===== src/rtl/freq_meter_ctrl_if.sv =====
// Frequency-meter control bus. The Gate_Sel line exists only when GATE_SEL_EN is defined.
interface freq_meter_ctrl_if #(
  parameter int unsigned CNT_W = 32
);
  logic             Start;
  logic             Abort;
  logic             Sig_In;
  logic             Gate_Signal;
  logic             Busy;
  logic [CNT_W-1:0] Result;
  logic             Result_Valid;
  logic             Overflow;
`ifdef GATE_SEL_EN
  logic [1:0]       Gate_Sel;
`endif

  modport master (
`ifdef GATE_SEL_EN
    output Gate_Sel,
`endif
    output Start, Abort, Sig_In,
    input  Gate_Signal, Busy, Result, Result_Valid, Overflow
  );

  modport slave (
`ifdef GATE_SEL_EN
    input  Gate_Sel,
`endif
    input  Start, Abort, Sig_In,
    output Gate_Signal, Busy, Result, Result_Valid, Overflow
  );
endinterface


===== src/rtl/freq_meter_ctrl.sv =====
// Gate-window measurement sequencer: counts synchronised rising edges of Sig_In over GATE_CYCLES clocks.
// Optional GATE_SEL_EN adds Gate_Sel to pick GATE_CYCLES / 1, 10, 100 or 1000.
module freq_meter_ctrl #(
  parameter int unsigned GATE_CYCLES = 100000000,
  parameter int unsigned CNT_W       = 32
) (
  input logic                Clk,
  input logic                Rst_n,
  freq_meter_ctrl_if.slave   bus
);

  localparam int unsigned GW = 28;
  localparam logic [GW-1:0] LIM0 = GW'(GATE_CYCLES);

  typedef enum logic [1:0] {IDLE, ARM, GATE, DONE} state_t;

  state_t           state, next_state;
  logic             sync1, sync2, sync3;
  logic             edge_det;
  logic [GW-1:0]    gate_cnt, gate_nxt;
  logic [CNT_W-1:0] edge_cnt, edge_nxt;
  logic             ovf, ovf_nxt;
  logic             gate_q;
  logic [CNT_W-1:0] result_q;
  logic             overflow_q;
  logic             busy, result_valid;
  logic [GW-1:0]    limit;

`ifdef GATE_SEL_EN
  // Divided lengths are clamped to one cycle so the terminal compare never underflows.
  localparam logic [GW-1:0] LIM1 = GW'((GATE_CYCLES / 10)   > 0 ? (GATE_CYCLES / 10)   : 1);
  localparam logic [GW-1:0] LIM2 = GW'((GATE_CYCLES / 100)  > 0 ? (GATE_CYCLES / 100)  : 1);
  localparam logic [GW-1:0] LIM3 = GW'((GATE_CYCLES / 1000) > 0 ? (GATE_CYCLES / 1000) : 1);

  always_ff @(posedge Clk or negedge Rst_n) begin
    if (!Rst_n) begin
      limit <= '0;
    end else if (state == ARM) begin
      case (bus.Gate_Sel)
        2'd0:    limit <= LIM0;
        2'd1:    limit <= LIM1;
        2'd2:    limit <= LIM2;
        default: limit <= LIM3;
      endcase
    end
  end
`else
  assign limit = LIM0;
`endif

  always_ff @(posedge Clk or negedge Rst_n) begin
    if (!Rst_n) begin
      sync1 <= 1'b0;
      sync2 <= 1'b0;
      sync3 <= 1'b0;
    end else begin
      sync1 <= bus.Sig_In;
      sync2 <= sync1;
      sync3 <= sync2;
    end
  end

  assign edge_det = sync2 & ~sync3;

  always_ff @(posedge Clk or negedge Rst_n) begin
    if (!Rst_n) state <= IDLE;
    else        state <= next_state;
  end

  always_comb begin
    next_state = state;
    case (state)
      IDLE: if (bus.Start) next_state = ARM;
      ARM:  next_state = bus.Abort ? IDLE : GATE;
      GATE: begin
        if (bus.Abort)                           next_state = IDLE;
        else if (gate_cnt == limit - GW'(1))     next_state = DONE;
      end
      DONE: next_state = IDLE;
      default: next_state = IDLE;
    endcase
  end

  always_comb begin
    busy         = (state != IDLE);
    result_valid = (state == DONE);
  end

  always_comb begin
    gate_nxt = gate_cnt;
    edge_nxt = edge_cnt;
    ovf_nxt  = ovf;
    case (state)
      ARM: begin
        gate_nxt = '0;
        edge_nxt = '0;
        ovf_nxt  = 1'b0;
      end
      GATE: begin
        gate_nxt = gate_cnt + GW'(1);
        if (edge_det) begin
          if (&edge_cnt) ovf_nxt  = 1'b1;
          else           edge_nxt = edge_cnt + CNT_W'(1);
        end
      end
      default: ;
    endcase
  end

  // Result is captured from the next-count value on entry to DONE so it is
  // already valid during the DONE cycle that drives Result_Valid.
  always_ff @(posedge Clk or negedge Rst_n) begin
    if (!Rst_n) begin
      gate_cnt   <= '0;
      edge_cnt   <= '0;
      ovf        <= 1'b0;
      gate_q     <= 1'b0;
      result_q   <= '0;
      overflow_q <= 1'b0;
    end else begin
      gate_cnt <= gate_nxt;
      edge_cnt <= edge_nxt;
      ovf      <= ovf_nxt;
      gate_q   <= (next_state == GATE);
      if (state == GATE && next_state == DONE) begin
        result_q   <= edge_nxt;
        overflow_q <= ovf_nxt;
      end
    end
  end

  assign bus.Gate_Signal  = gate_q;
  assign bus.Busy         = busy;
  assign bus.Result       = result_q;
  assign bus.Result_Valid = result_valid;
  assign bus.Overflow     = overflow_q;

endmodule


===== src/flat_wrapper.sv =====
// flat-port wrapper written by rule: the top's interface ports become plain ports
module freq_meter_ctrl_flat 
#(
  parameter int unsigned GATE_CYCLES = 100000000,
  parameter int unsigned CNT_W       = 32
)
  (Clk, Rst_n, bus_Start, bus_Abort, bus_Sig_In, bus_Gate_Signal, bus_Busy, bus_Result, bus_Result_Valid, bus_Overflow);
  freq_meter_ctrl_if #(.CNT_W(CNT_W)) bus_i ();
  input logic Clk;
  input logic Rst_n;
  input wire logic [$bits(bus_i.Start)-1:0] bus_Start;
  input wire logic [$bits(bus_i.Abort)-1:0] bus_Abort;
  input wire logic [$bits(bus_i.Sig_In)-1:0] bus_Sig_In;
  output wire logic [$bits(bus_i.Gate_Signal)-1:0] bus_Gate_Signal;
  output wire logic [$bits(bus_i.Busy)-1:0] bus_Busy;
  output wire logic [$bits(bus_i.Result)-1:0] bus_Result;
  output wire logic [$bits(bus_i.Result_Valid)-1:0] bus_Result_Valid;
  output wire logic [$bits(bus_i.Overflow)-1:0] bus_Overflow;
  assign bus_i.Start = bus_Start;
  assign bus_i.Abort = bus_Abort;
  assign bus_i.Sig_In = bus_Sig_In;
  assign bus_Gate_Signal = bus_i.Gate_Signal;
  assign bus_Busy = bus_i.Busy;
  assign bus_Result = bus_i.Result;
  assign bus_Result_Valid = bus_i.Result_Valid;
  assign bus_Overflow = bus_i.Overflow;
  freq_meter_ctrl #(.GATE_CYCLES(GATE_CYCLES), .CNT_W(CNT_W)) u_core (.Clk(Clk), .Rst_n(Rst_n), .bus(bus_i));
endmodule

===== config.mk =====
export PLATFORM = asap7
export DESIGN_NAME = freq_meter_ctrl_flat
export DESIGN_NICKNAME = d
export VERILOG_FILES = /design/src/rtl/freq_meter_ctrl_if.sv /design/src/rtl/freq_meter_ctrl.sv /design/src/flat_wrapper.sv
export SDC_FILE = /design/constraint.sdc
export NUM_CORES = 1
export LEC_CHECK = 0
export BUFFER_PORTS_ARGS = -buffer_cell BUFx2_ASAP7_75t_R
export CELL_PAD_IN_SITES_DETAIL_PLACEMENT = 0
export CELL_PAD_IN_SITES_GLOBAL_PLACEMENT = 1
export CORE_UTILIZATION = 53
export CORNER = TC
export CTS_CLUSTER_DIAMETER = 20
export DETAILED_ROUTE_END_ITERATION = 12
export PLACE_DENSITY = 0.92
export SETUP_SLACK_MARGIN = 30.0
export SLEW_MARGIN = 40
export SYNTH_ARGS = -nofsm -noshare
export SYNTH_HDL_FRONTEND = slang
export SYNTH_SLANG_ARGS = --single-unit
export TNS_END_PERCENT = 10

===== constraint.sdc =====
# times in ps, capacitances in fF
create_clock -name Clk -period 840 [get_ports Clk]
set_input_delay 84 -clock Clk [delete_from_list [all_inputs] [get_ports Clk]]
set_output_delay 84 -clock Clk [all_outputs]
set_load 1 [all_outputs]

==> out/summary.txt, run 1 <==
======================================================================================================
CTS tree                                                                                         built
Share of power burned in registers                                                               48.4%
HPWL after detailed placement                                                                  1070 um
Crit Path Category                                                                          reg -> reg
Via/cell ratio                                                                                    7.25
Smallest setup slack after layout                                                               404 ps
Most common library cell in the layout ignoring fill and taps                             INVx1_ASAP7_75t_R
Area share of the largest cell type after synthesis                                              47.9%
Final #Nets                                                                                        720
WL final                                                                                       1520 um
Final standard cell count with taps included and fillers excluded                                  805
Clock root cell                                                                           BUFx4_ASAP7_75t_R
Largest stage delay on the critical path                                                        104 ps
Pin count of the biggest net entering global routing                                                54
Transition time at the pin with the least slew margin                                           170 ps
Clock transition at the register clock pins on the worst setup and hold paths after CTS          27 ps
Static Leak                                                                                  0.0614 uW
Site row count                                                                                      44
Final worst path period need                                                                    436 ps
Die area                                                                                     202 sq um
Die Ht                                                                                         14.2 um
Worst setup startpoint                                                                    u_core.state[0]
Worst Setup Slack post-DPL                                                                      382 ps
Maximum ir drop on the vdd rail                                                             0.000918 V
Synthesis-to-layout area growth                                                                  13.2%
Final cycle utilization of the critical path                                                     51.9%
Critical path launch point type                                                                   flop
Post-route DRC violation count                                                                       0
Slack of the worst reg-to-reg path                                                              404 ps
Hold violation total from the final report                                                           0
Library cell contributing the largest single delay on the critical path                   DFFASRHQNx1_ASAP7_75t_R
Gate count of the mapped netlist                                                                   581
Fraction of power consumed by the clock network                                                  37.7%
Per-cell routed wire length                                                                    1.89 um
Std-Cell Core Area                                                                           144 sq um
Cell area after technology mapping                                                          79.2 sq um
Switching Share                                                                                  32.5%
Clock buffer count from CTS                                                                          9
Max-cap violations                                                                                   0
Power Total                                                                                     204 uW
Maximum buffer depth of the clock tree                                                               2
Drt initial violations                                                                             151
Library cell occupying the most area in the post-synthesis netlist                        DFFASRHQNx1_ASAP7_75t_R
Post-cts repair resize count                                                                         0
Fraction of final layout cells with drive strength greater than 1                                21.3%
Reg-to-reg startpoint                                                                     u_core.state[0]
TritonRoute pass-1 iters                                                                             4
Port Buffers                                                                                        40
Outcome                                                                                      completed
First-pass GRT wire length                                                                     2460 um
Via count of the routed design                                                                    5836
Number of diodes                                                                                     0
CTS Hold Buffers Added                                                                               0
Logic gate share of total power                                                                  13.9%
Top-level I/O count                                                                                 41
Clock Skew                                                                                     4.75 ps
Global-route usage over all layers                                                               9.44%
Leftover overflow at the end of global routing                                                       0
Commonest cells after routing, fill and taps aside                                        INVx1_ASAP7_75t_R, DFFASRHQNx1_ASAP7_75t_R, TIEHIx1_ASAP7_75t_R
Ordered cell list for the critical path                                                   INVx1, OR4x1, BUFx4f, OR5x1, OA211x2, AO21x2, OA22x2
Switching Power                                                                                66.3 uW
Detailed-routed wire length on M4                                                               158 um
Number of synthesized register bits                                                                100
Hold Crit Class                                                                              in -> reg
Count of yosys warnings during synthesis                                                             1
Portion of the post-synthesis area used by sequential elements                                   47.9%
Element type at the critical path end                                                             flop
Setup repair after global routing missed its margin                                                 no
Clock Latency Late Sink                                                                          66 ps
GP Congestion                                                                                    0.549
H-Tree Depth                                                                                         3
Crit-path max FO                                                                                    16
Number of buffers added for setup after CTS                                                          0
Top achievable clock speed                                                                    2.29 GHz
Total clock sinks                                                                                  100
Max-slew headroom                                                                                46.7%
Final total negative setup slack                                                                  0 ps
Average cell area after synthesis                                                          0.136 sq um
Effective utilization at floorplan                                                               54.8%
Worst hold path startpoint                                                                  bus_Sig_In
Biggest area contributors in the synthesized netlist                                      DFFASRHQNx1_ASAP7_75t_R, INVx1_ASAP7_75t_R, OR4x1_ASAP7_75t_R
Count of final setup violators                                                                       0
Count of pins over their slew limit                                                                  0
Number of nets with antenna violations after routing                                                 0
Vias in the first global route                                                                    5272
Distinct cell type count of the synthesized netlist                                                 33
Data arrival time at the worst-slack endpoint                                                   497 ps
Number of placed cells counting well taps                                                          790
Power density of the placed cells                                                         2280 nW/um^2
DRT M2 WL                                                                                       539 um
Length of routed M3 wiring                                                                      776 um
Internal cell power                                                                             138 uW
DIE WIDTH                                                                                      14.2 um
Highest metal used                                                                                  M5
Critical Path RT                                                                                900 ps
======================================================================================================
## layer usage
layer,vias to the layer above,track usage (%)
M1,2166,-
M2,3223,21.3
M3,405,19.5
M4,42,2.37
M5,0,3.03
M6,0,0
M7,-,0
## synthesized netlist by cell type
cell type and count:
AND2x2_ASAP7_75t_R 7, AND3x1_ASAP7_75t_R 24, AND4x1_ASAP7_75t_R 13, AND5x1_ASAP7_75t_R 4, AO21x1_ASAP7_75t_R 39, AO21x2_ASAP7_75t_R 12
AO221x1_ASAP7_75t_R 4, AO32x1_ASAP7_75t_R 5, AOI21x1_ASAP7_75t_R 2, AOI22x1_ASAP7_75t_R 1, BUFx2_ASAP7_75t_R 16, BUFx3_ASAP7_75t_R 5
BUFx4f_ASAP7_75t_R 5, BUFx6f_ASAP7_75t_R 1, DFFASRHQNx1_ASAP7_75t_R 100, INVx1_ASAP7_75t_R 107, NAND2x1_ASAP7_75t_R 39, NOR2x1_ASAP7_75t_R 35
NOR3x1_ASAP7_75t_R 4, OA211x2_ASAP7_75t_R 14, OA21x2_ASAP7_75t_R 32, OA22x2_ASAP7_75t_R 2, OA31x2_ASAP7_75t_R 1, OAI21x1_ASAP7_75t_R 4
OAI22x1_ASAP7_75t_R 3, OR2x2_ASAP7_75t_R 17, OR3x1_ASAP7_75t_R 24, OR3x2_ASAP7_75t_R 1, OR4x1_ASAP7_75t_R 35, OR4x2_ASAP7_75t_R 1
OR5x1_ASAP7_75t_R 21, OR5x2_ASAP7_75t_R 2, TIEHIx1_ASAP7_75t_R 1
## worst max-delay path, delay by kind of cell, from the launching register on
kind | cells | cell delay, ps
flops | 1 | 104
buf+inv | 2 | 107
compound gates | 3 | 89
simple gates | 2 | 123
## area by class of cell
type / count / area, sq um
Clock buffer: 12 / 1.50
Tap cell: 88 / 2.57
Fill cell: 790 / 54.7
Tie cell: 100 / 4.37
Clock inverter: 1 / 0.0729
Timing Repair Buffer: 51 / 4.33
Inverter: 107 / 4.68
Multi-Input combinational cell: 346 / 34.2
Sequential cell: 100 / 37.9
## stage by stage
step | hold slack, ps | area, sq um | util, %
floorplan | 46.6 | 83.5 | -
global placement | 46.9 | 86.8 | 60.2
detailed placement | 47.4 | 87.8 | 60.8
CTS | 13.3 | 89.4 | 61.9
global route | 9.93 | 89.6 | 62.1
finish | 15.5 | 89.6 | 62.1
## sequential cells by signal (all words and copies together), names as in the netlist, 2 cells and up
| register | flops |
|---|---|
| u_core.edge_cnt | 32 |
| u_core.gate_cnt | 28 |
| u_core.bus.Result | 32 |
| u_core.state | 2 |
## cells by family (layout without fill, tap and decap cells)
family                 Yosys count  after routing  synth area share, %
AOI/OAI and AO/OA              119            119                 15.8
buffers and inverters          134            171                 8.86
DFF                            100            100                 47.9
other                            1            100               0.0552
and+or+nand+nor                227            227                 27.4
## final timing paths
path	endpoint	depth (start not counted)
worst max-delay path	u_core.bus.Result[18]	7
worst min-delay path	u_core.sync1	1
worst max register to register	u_core.bus.Result[18]	7
worst min register to register	u_core.sync2	1
max in group asynchronous	u_core.gate_cnt[22]	2
min in group asynchronous	u_core.gate_cnt[2]	1
## power by group through the flow
stage | clock network [uW] | registers (uW) | logic [uW]
after floorplan | 0 | 99.7 | 20.9
after global placement | 0 | 101 | 26.3
after detailed placement | 0 | 102 | 28.1
after CTS | 78.1 | 98.7 | 28.1
after global routing | 82.5 | 99.1 | 30.2
final | 77.1 | 98.8 | 28.4
Power figures use the tool's default switching activity.
==> run 2, diff against run 1 <==
Settings changed: CORE_UTILIZATION 53 to 49, PLACE_DENSITY 0.92 to 0.87.
Clock period 840 ps to 435 ps, I/O delays scaled along.
==> out/summary.txt, run 2 (synthesis results as in run 1) <==
======================================================================================================
Total clock sinks                                                                                  100
Effective utilization at floorplan                                                               50.4%
Via/cell ratio                                                                                    7.01
Count of final setup violators                                                                       0
Clock transition at the register clock pins on the worst setup and hold paths after CTS          28 ps
Worst hold path startpoint                                                                  bus_Sig_In
Global-route usage over all layers                                                               8.75%
Data arrival time at the worst-slack endpoint                                                   425 ps
Maximum buffer depth of the clock tree                                                               2
First-pass GRT wire length                                                                     2460 um
Power Total                                                                                     409 uW
Final cycle utilization of the critical path                                                     86.2%
CTS tree                                                                                         built
Pin count of the biggest net entering global routing                                                58
Final #Nets                                                                                        729
H-Tree Depth                                                                                         3
Hold Crit Class                                                                              in -> reg
WL final                                                                                       1510 um
Element type at the critical path end                                                             flop
Clock root cell                                                                           BUFx4_ASAP7_75t_R
Static Leak                                                                                  0.0625 uW
Power density of the placed cells                                                         4500 nW/um^2
Transition time at the pin with the least slew margin                                           143 ps
Final total negative setup slack                                                                  0 ps
Slack of the worst reg-to-reg path                                                               60 ps
Site row count                                                                                      46
Die Ht                                                                                         14.7 um
Most common library cell in the layout ignoring fill and taps                             INVx1_ASAP7_75t_R
Crit-path max FO                                                                                    10
Fill cell instance count of the final layout                                                       854
Clock Skew                                                                                     4.44 ps
Std-Cell Core Area                                                                           157 sq um
GP Congestion                                                                                    0.552
Critical path launch point type                                                                   flop
R2r worst-path depth                                                                                 6
Post-route DRC violation count                                                                       0
Number of diodes                                                                                     0
DIE WIDTH                                                                                      14.7 um
Via count of the routed design                                                                    5753
Setup repair after global routing missed its margin                                                 no
Top achievable clock speed                                                                    2.67 GHz
Top-level I/O count                                                                                 41
Clock Latency Late Sink                                                                          67 ps
HPWL after detailed placement                                                                  1060 um
Multi-input gate area                                                                       34.2 sq um
Fraction of final layout cells with drive strength greater than 1                                22.6%
Outcome                                                                                      completed
Hold violation total from the final report                                                           0
Final worst path period need                                                                    375 ps
Maximum ir drop on the vdd rail                                                              0.00150 V
Commonest cells after routing, fill and taps aside                                        INVx1_ASAP7_75t_R, DFFASRHQNx1_ASAP7_75t_R, TIEHIx1_ASAP7_75t_R
Crit Path Category                                                                          reg -> reg
Max-slew headroom                                                                                55.2%
Leftover overflow at the end of global routing                                                       0
Count of cells along the worst hold path                                                             3
Worst Hold End                                                                            u_core.sync1
Final core utilization                                                                           57.9%
Die area                                                                                     216 sq um
Critical Path RT                                                                                485 ps
Post-cts repair resize count                                                                         0
Area occupied by registers                                                                  37.9 sq um
Number of nets with antenna violations after routing                                                 0
Endpoint of the worst register-to-register path                                           u_core.gate_cnt[25]
TritonRoute pass-1 iters                                                                             3
Max-cap violations                                                                                   0
Clock buffer count from CTS                                                                          9
Reg-to-reg startpoint                                                                     u_core.gate_cnt[1]
Per-cell routed wire length                                                                    1.84 um
Drt initial violations                                                                             218
Number of buffers added for setup after CTS                                                          0
Synthesis-to-layout area growth                                                                  14.9%
Vias in the first global route                                                                    5218
Port Buffers                                                                                        40
Count of pins over their slew limit                                                                  0
======================================================================================================
## run 2: cell types whose count changed in the layout (fill, tap and decap cells not counted), sizes merged
| cell | before | now |
|---|---|---|
| INV | 108 | 111 |
| BUF | 63 | 72 |
## run 2: critical path, cell delays in order, from the launching register on
cell and delay, ps:
DFFASRHQNx1_ASAP7_75t_R 83, OR4x1_ASAP7_75t_R 57, OR5x1_ASAP7_75t_R 80, OR5x1_ASAP7_75t_R 59, OR4x1_ASAP7_75t_R 44, INVx1_ASAP7_75t_R 12, AO21x2_ASAP7_75t_R 21
## run 2: how the worst max path moves through the flow
stage / start / end / slack, ps
2_1_floorplan: u_core.gate_cnt[0] / u_core.gate_cnt[25] / 90
3_3_place_gp: u_core.gate_cnt[1] / u_core.gate_cnt[25] / 74
3_5_place_dp: u_core.gate_cnt[1] / u_core.gate_cnt[25] / 69
4_1_cts: u_core.gate_cnt[1] / u_core.gate_cnt[25] / 63
5_1_grt: u_core.gate_cnt[1] / u_core.gate_cnt[25] / 52
6_report: u_core.gate_cnt[1] / u_core.gate_cnt[25] / 60
## run 2: what timing repair did
| item | CTS | global route |
|---|---|---|
| endpoints found under the hold margin | 2 | 11 |
| hold buffers | 4 | 3 |
| setup endpoints to repair | 0 | 0 |
## run 2: stage by stage
stage / setup slack [ps] / instance area, sq um / hold WS, ps / instances
after global placement: 74.0 / 88.0 / 46.8 / 796
after detailed placement: 68.9 / 88.0 / 47.6 / 796
after global routing: 52.4 / 90.9 / 1.87 / 821
after floorplan: 90.2 / 83.5 / 22.3 / 680
after CTS: 62.6 / 90.1 / 0.208 / 816
final: 60.0 / 90.9 / 7.46 / 821
## run 2: where the power goes
group / internal, uW / switching [uW]
clock: 70.5 / 91.7
sequential: 180 / 8.00
combinational: 22.5 / 36.7
total: 273 / 136
## run 2: final cells by class
class / count / share of cell area (%)
sequential: 100 / 41.7
clock buffer: 12 / 1.68
clock inverter: 4 / 0.369
inverter: 107 / 5.15
timing repair buffer: 60 / 5.74
multi-input combinational: 346 / 37.6
tap: 92 / 2.95
tie: 100 / 4.81
## run 2: layer usage
| layer | track usage [%] | routed length (um) | up-vias |
|---|---|---|---|
| M1 | - | - | 2187 |
| M2 | 20.4 | 568 | 3193 |
| M3 | 17.6 | 757 | 332 |
| M4 | 1.90 | 140 | 41 |
| M5 | 2.95 | 43 | 0 |
| M6 | 0 | 0 | 0 |
| M7 | 0 | 0 | - |
==> run 3, diff against run 2 <==
Settings changed: CORE_ASPECT_RATIO set to 0.9, PLACE_DENSITY 0.87 to not set, PLACE_DENSITY_LB_ADDON set to 0.1.
==> out/summary.txt, run 3 (synthesis results as in run 1) <==
======================================================================================================
Crit Path Category                                                                          reg -> reg
Worst path top cell family by delay                                                       simple AND/OR/NAND/NOR gates
Length of routed M3 wiring                                                                      779 um
Final cycle utilization of the critical path                                                     88.4%
Final worst path period need                                                                    384 ps
Most prevalent standard cell on the critical path                                         OR5x1_ASAP7_75t_R
Logic gate share of total power                                                                  13.5%
Crit-path max FO                                                                                    34
Leftover overflow at the end of global routing                                                       0
Clock transition at the register clock pins on the worst setup and hold paths after CTS          31 ps
Switching Share                                                                                  32.8%
Critical path launch point type                                                                   flop
Fraction of power consumed by the clock network                                                  41.2%
Hold violation total from the final report                                                           0
Clock Skew                                                                                     5.60 ps
Pin count of the biggest net entering global routing                                                54
Via/cell ratio                                                                                    7.09
Maximum buffer depth of the clock tree                                                               2
Number of diodes                                                                                     0
Power density of the placed cells                                                         4620 nW/um^2
Switching Power                                                                                 137 uW
Vias in the first global route                                                                    5325
CTS tree                                                                                         built
Share of power burned in registers                                                               45.2%
Static Leak                                                                                  0.0618 uW
Per-cell routed wire length                                                                    1.87 um
Count of final setup violators                                                                       0
Final #Nets                                                                                        726
Via count of the routed design                                                                    5772
Count of pins over their slew limit                                                                  0
DRT M2 WL                                                                                       585 um
Fill cell instance count of the final layout                                                       875
Hold Crit Class                                                                              in -> reg
Outcome                                                                                      completed
Fraction of final layout cells with drive strength greater than 1                                22.3%
Clock Latency Late Sink                                                                          68 ps
Port Buffers                                                                                        40
Worst hold slack after final layout                                                            5.65 ps
Max-cap violations                                                                                   0
Number of buffers added for setup after CTS                                                          0
Std-Cell Core Area                                                                           158 sq um
Site row count                                                                                      44
Clock root cell                                                                           BUFx4_ASAP7_75t_R
Post-route DRC violation count                                                                       0
DIE WIDTH                                                                                      15.4 um
Ordered cell list for the critical path                                                   OR4x1, OR5x1, OR5x1, BUFx6f, NAND2x1, OA21x2
HPWL after detailed placement                                                                  1060 um
Critical Path RT                                                                                484 ps
Global-route usage over all layers                                                               8.93%
Multi-input gate area                                                                       34.2 sq um
Internal cell power                                                                             280 uW
Transition time at the pin with the least slew margin                                           178 ps
Drt initial violations                                                                              87
Synthesis-to-layout area growth                                                                  14.0%
Sum of buffers and inverters on the critical path                                                    1
H-Tree Depth                                                                                         3
Element type at the critical path end                                                             flop
GP Congestion                                                                                    0.536
Die area                                                                                     216 sq um
WL final                                                                                       1530 um
Commonest cells after routing, fill and taps aside                                        INVx1_ASAP7_75t_R, DFFASRHQNx1_ASAP7_75t_R, TIEHIx1_ASAP7_75t_R
Data arrival time at the worst-slack endpoint                                                   434 ps
Number of nets with antenna violations after routing                                                 0
Effective utilization at floorplan                                                               50.0%
Final total negative setup slack                                                                  0 ps
TritonRoute pass-1 iters                                                                             4
Clock buffer count from CTS                                                                          9
Top-level I/O count                                                                                 41
First-pass GRT wire length                                                                     2550 um
Setup repair after global routing missed its margin                                                 no
Largest stage delay on the critical path                                                         81 ps
Max-slew headroom                                                                                44.5%
Total clock sinks                                                                                  100
Die Ht                                                                                         14.1 um
Library cell contributing the largest single delay on the critical path                   DFFASRHQNx1_ASAP7_75t_R
Maximum ir drop on the vdd rail                                                              0.00208 V
Area occupied by registers                                                                  37.9 sq um
Most common library cell in the layout ignoring fill and taps                             INVx1_ASAP7_75t_R
Detailed-routed wire length on M4                                                               133 um
Top achievable clock speed                                                                    2.60 GHz
======================================================================================================
-- run 3: cell types whose count changed in the layout (fill, tap and decap cells not counted), sizes merged --
cell and change:
INV -1, BUF -2
-- run 3: power groups by stage --
stage	Combinational (uW)	Sequential, uW	Clock [uW]
floorplan	40.4	192	0
global placement	55.2	194	0
detailed placement	55.6	194	0
CTS	56.4	188	175
global route	60.3	189	182
finish	56.4	188	172
-- run 3: cell type report --
cell class / instances / share of cell area [%]
inverter: 107 / 5.18
tap: 88 / 2.84
tie: 100 / 4.85
timing repair buffer: 57 / 5.01
multi-input combinational: 346 / 37.9
clock buffer: 13 / 1.92
sequential: 100 / 42.0
clock inverter: 3 / 0.307
-- run 3: repair_timing --
| action | 4_1_cts | 5_1_grt |
|---|---|---|
| hold buffers | 5 | 0 |
| hold endpoints to repair | 9 | 0 |
| gates resized for setup | 0 | 0 |
-- run 3: per-layer routing --
metal | share of wire, % | GRT usage, %
M7 | 0 | 0
M6 | 0 | 0
M5 | 1.7 | 1.67
M4 | 8.7 | 3.00
M3 | 51 | 18.6
M2 | 38 | 20.2
-- run 3: tightest hold or removal path: cells and delay by family --
kind	cells	cell delay [ps]
buffers and inverters	2	21
AND/OR/NAND/NOR	2	28
-- run 3: stage by stage --
step	std cells	worst slack [ps]	total power, uW	utilization [%]	area [sq um]
global route	814	47.9	431	57.0	90.3
CTS	814	59.4	420	57.0	90.3
floorplan	680	90.2	233	-	83.5
global placement	793	71.0	249	55.5	87.9
detailed placement	793	66.0	250	55.5	87.9
finish	814	50.6	417	57.0	90.3
-- run 3: path summary, 6_finish.rpt --
check                              startpoint               endpoint  slack (ps)  cells past startpoint
hold / removal                      bus_Start        u_core.state[0]           6                      4
setup / recovery           u_core.gate_cnt[2]  u_core.bus.Result[20]          51                      6
setup reg to reg           u_core.gate_cnt[2]  u_core.bus.Result[20]          51                      6
min in group asynchronous               Rst_n     u_core.gate_cnt[2]          12                      2
max in group asynchronous               Rst_n  u_core.bus.Result[25]         311                      3
hold reg to reg                  u_core.sync1           u_core.sync2          42                      1
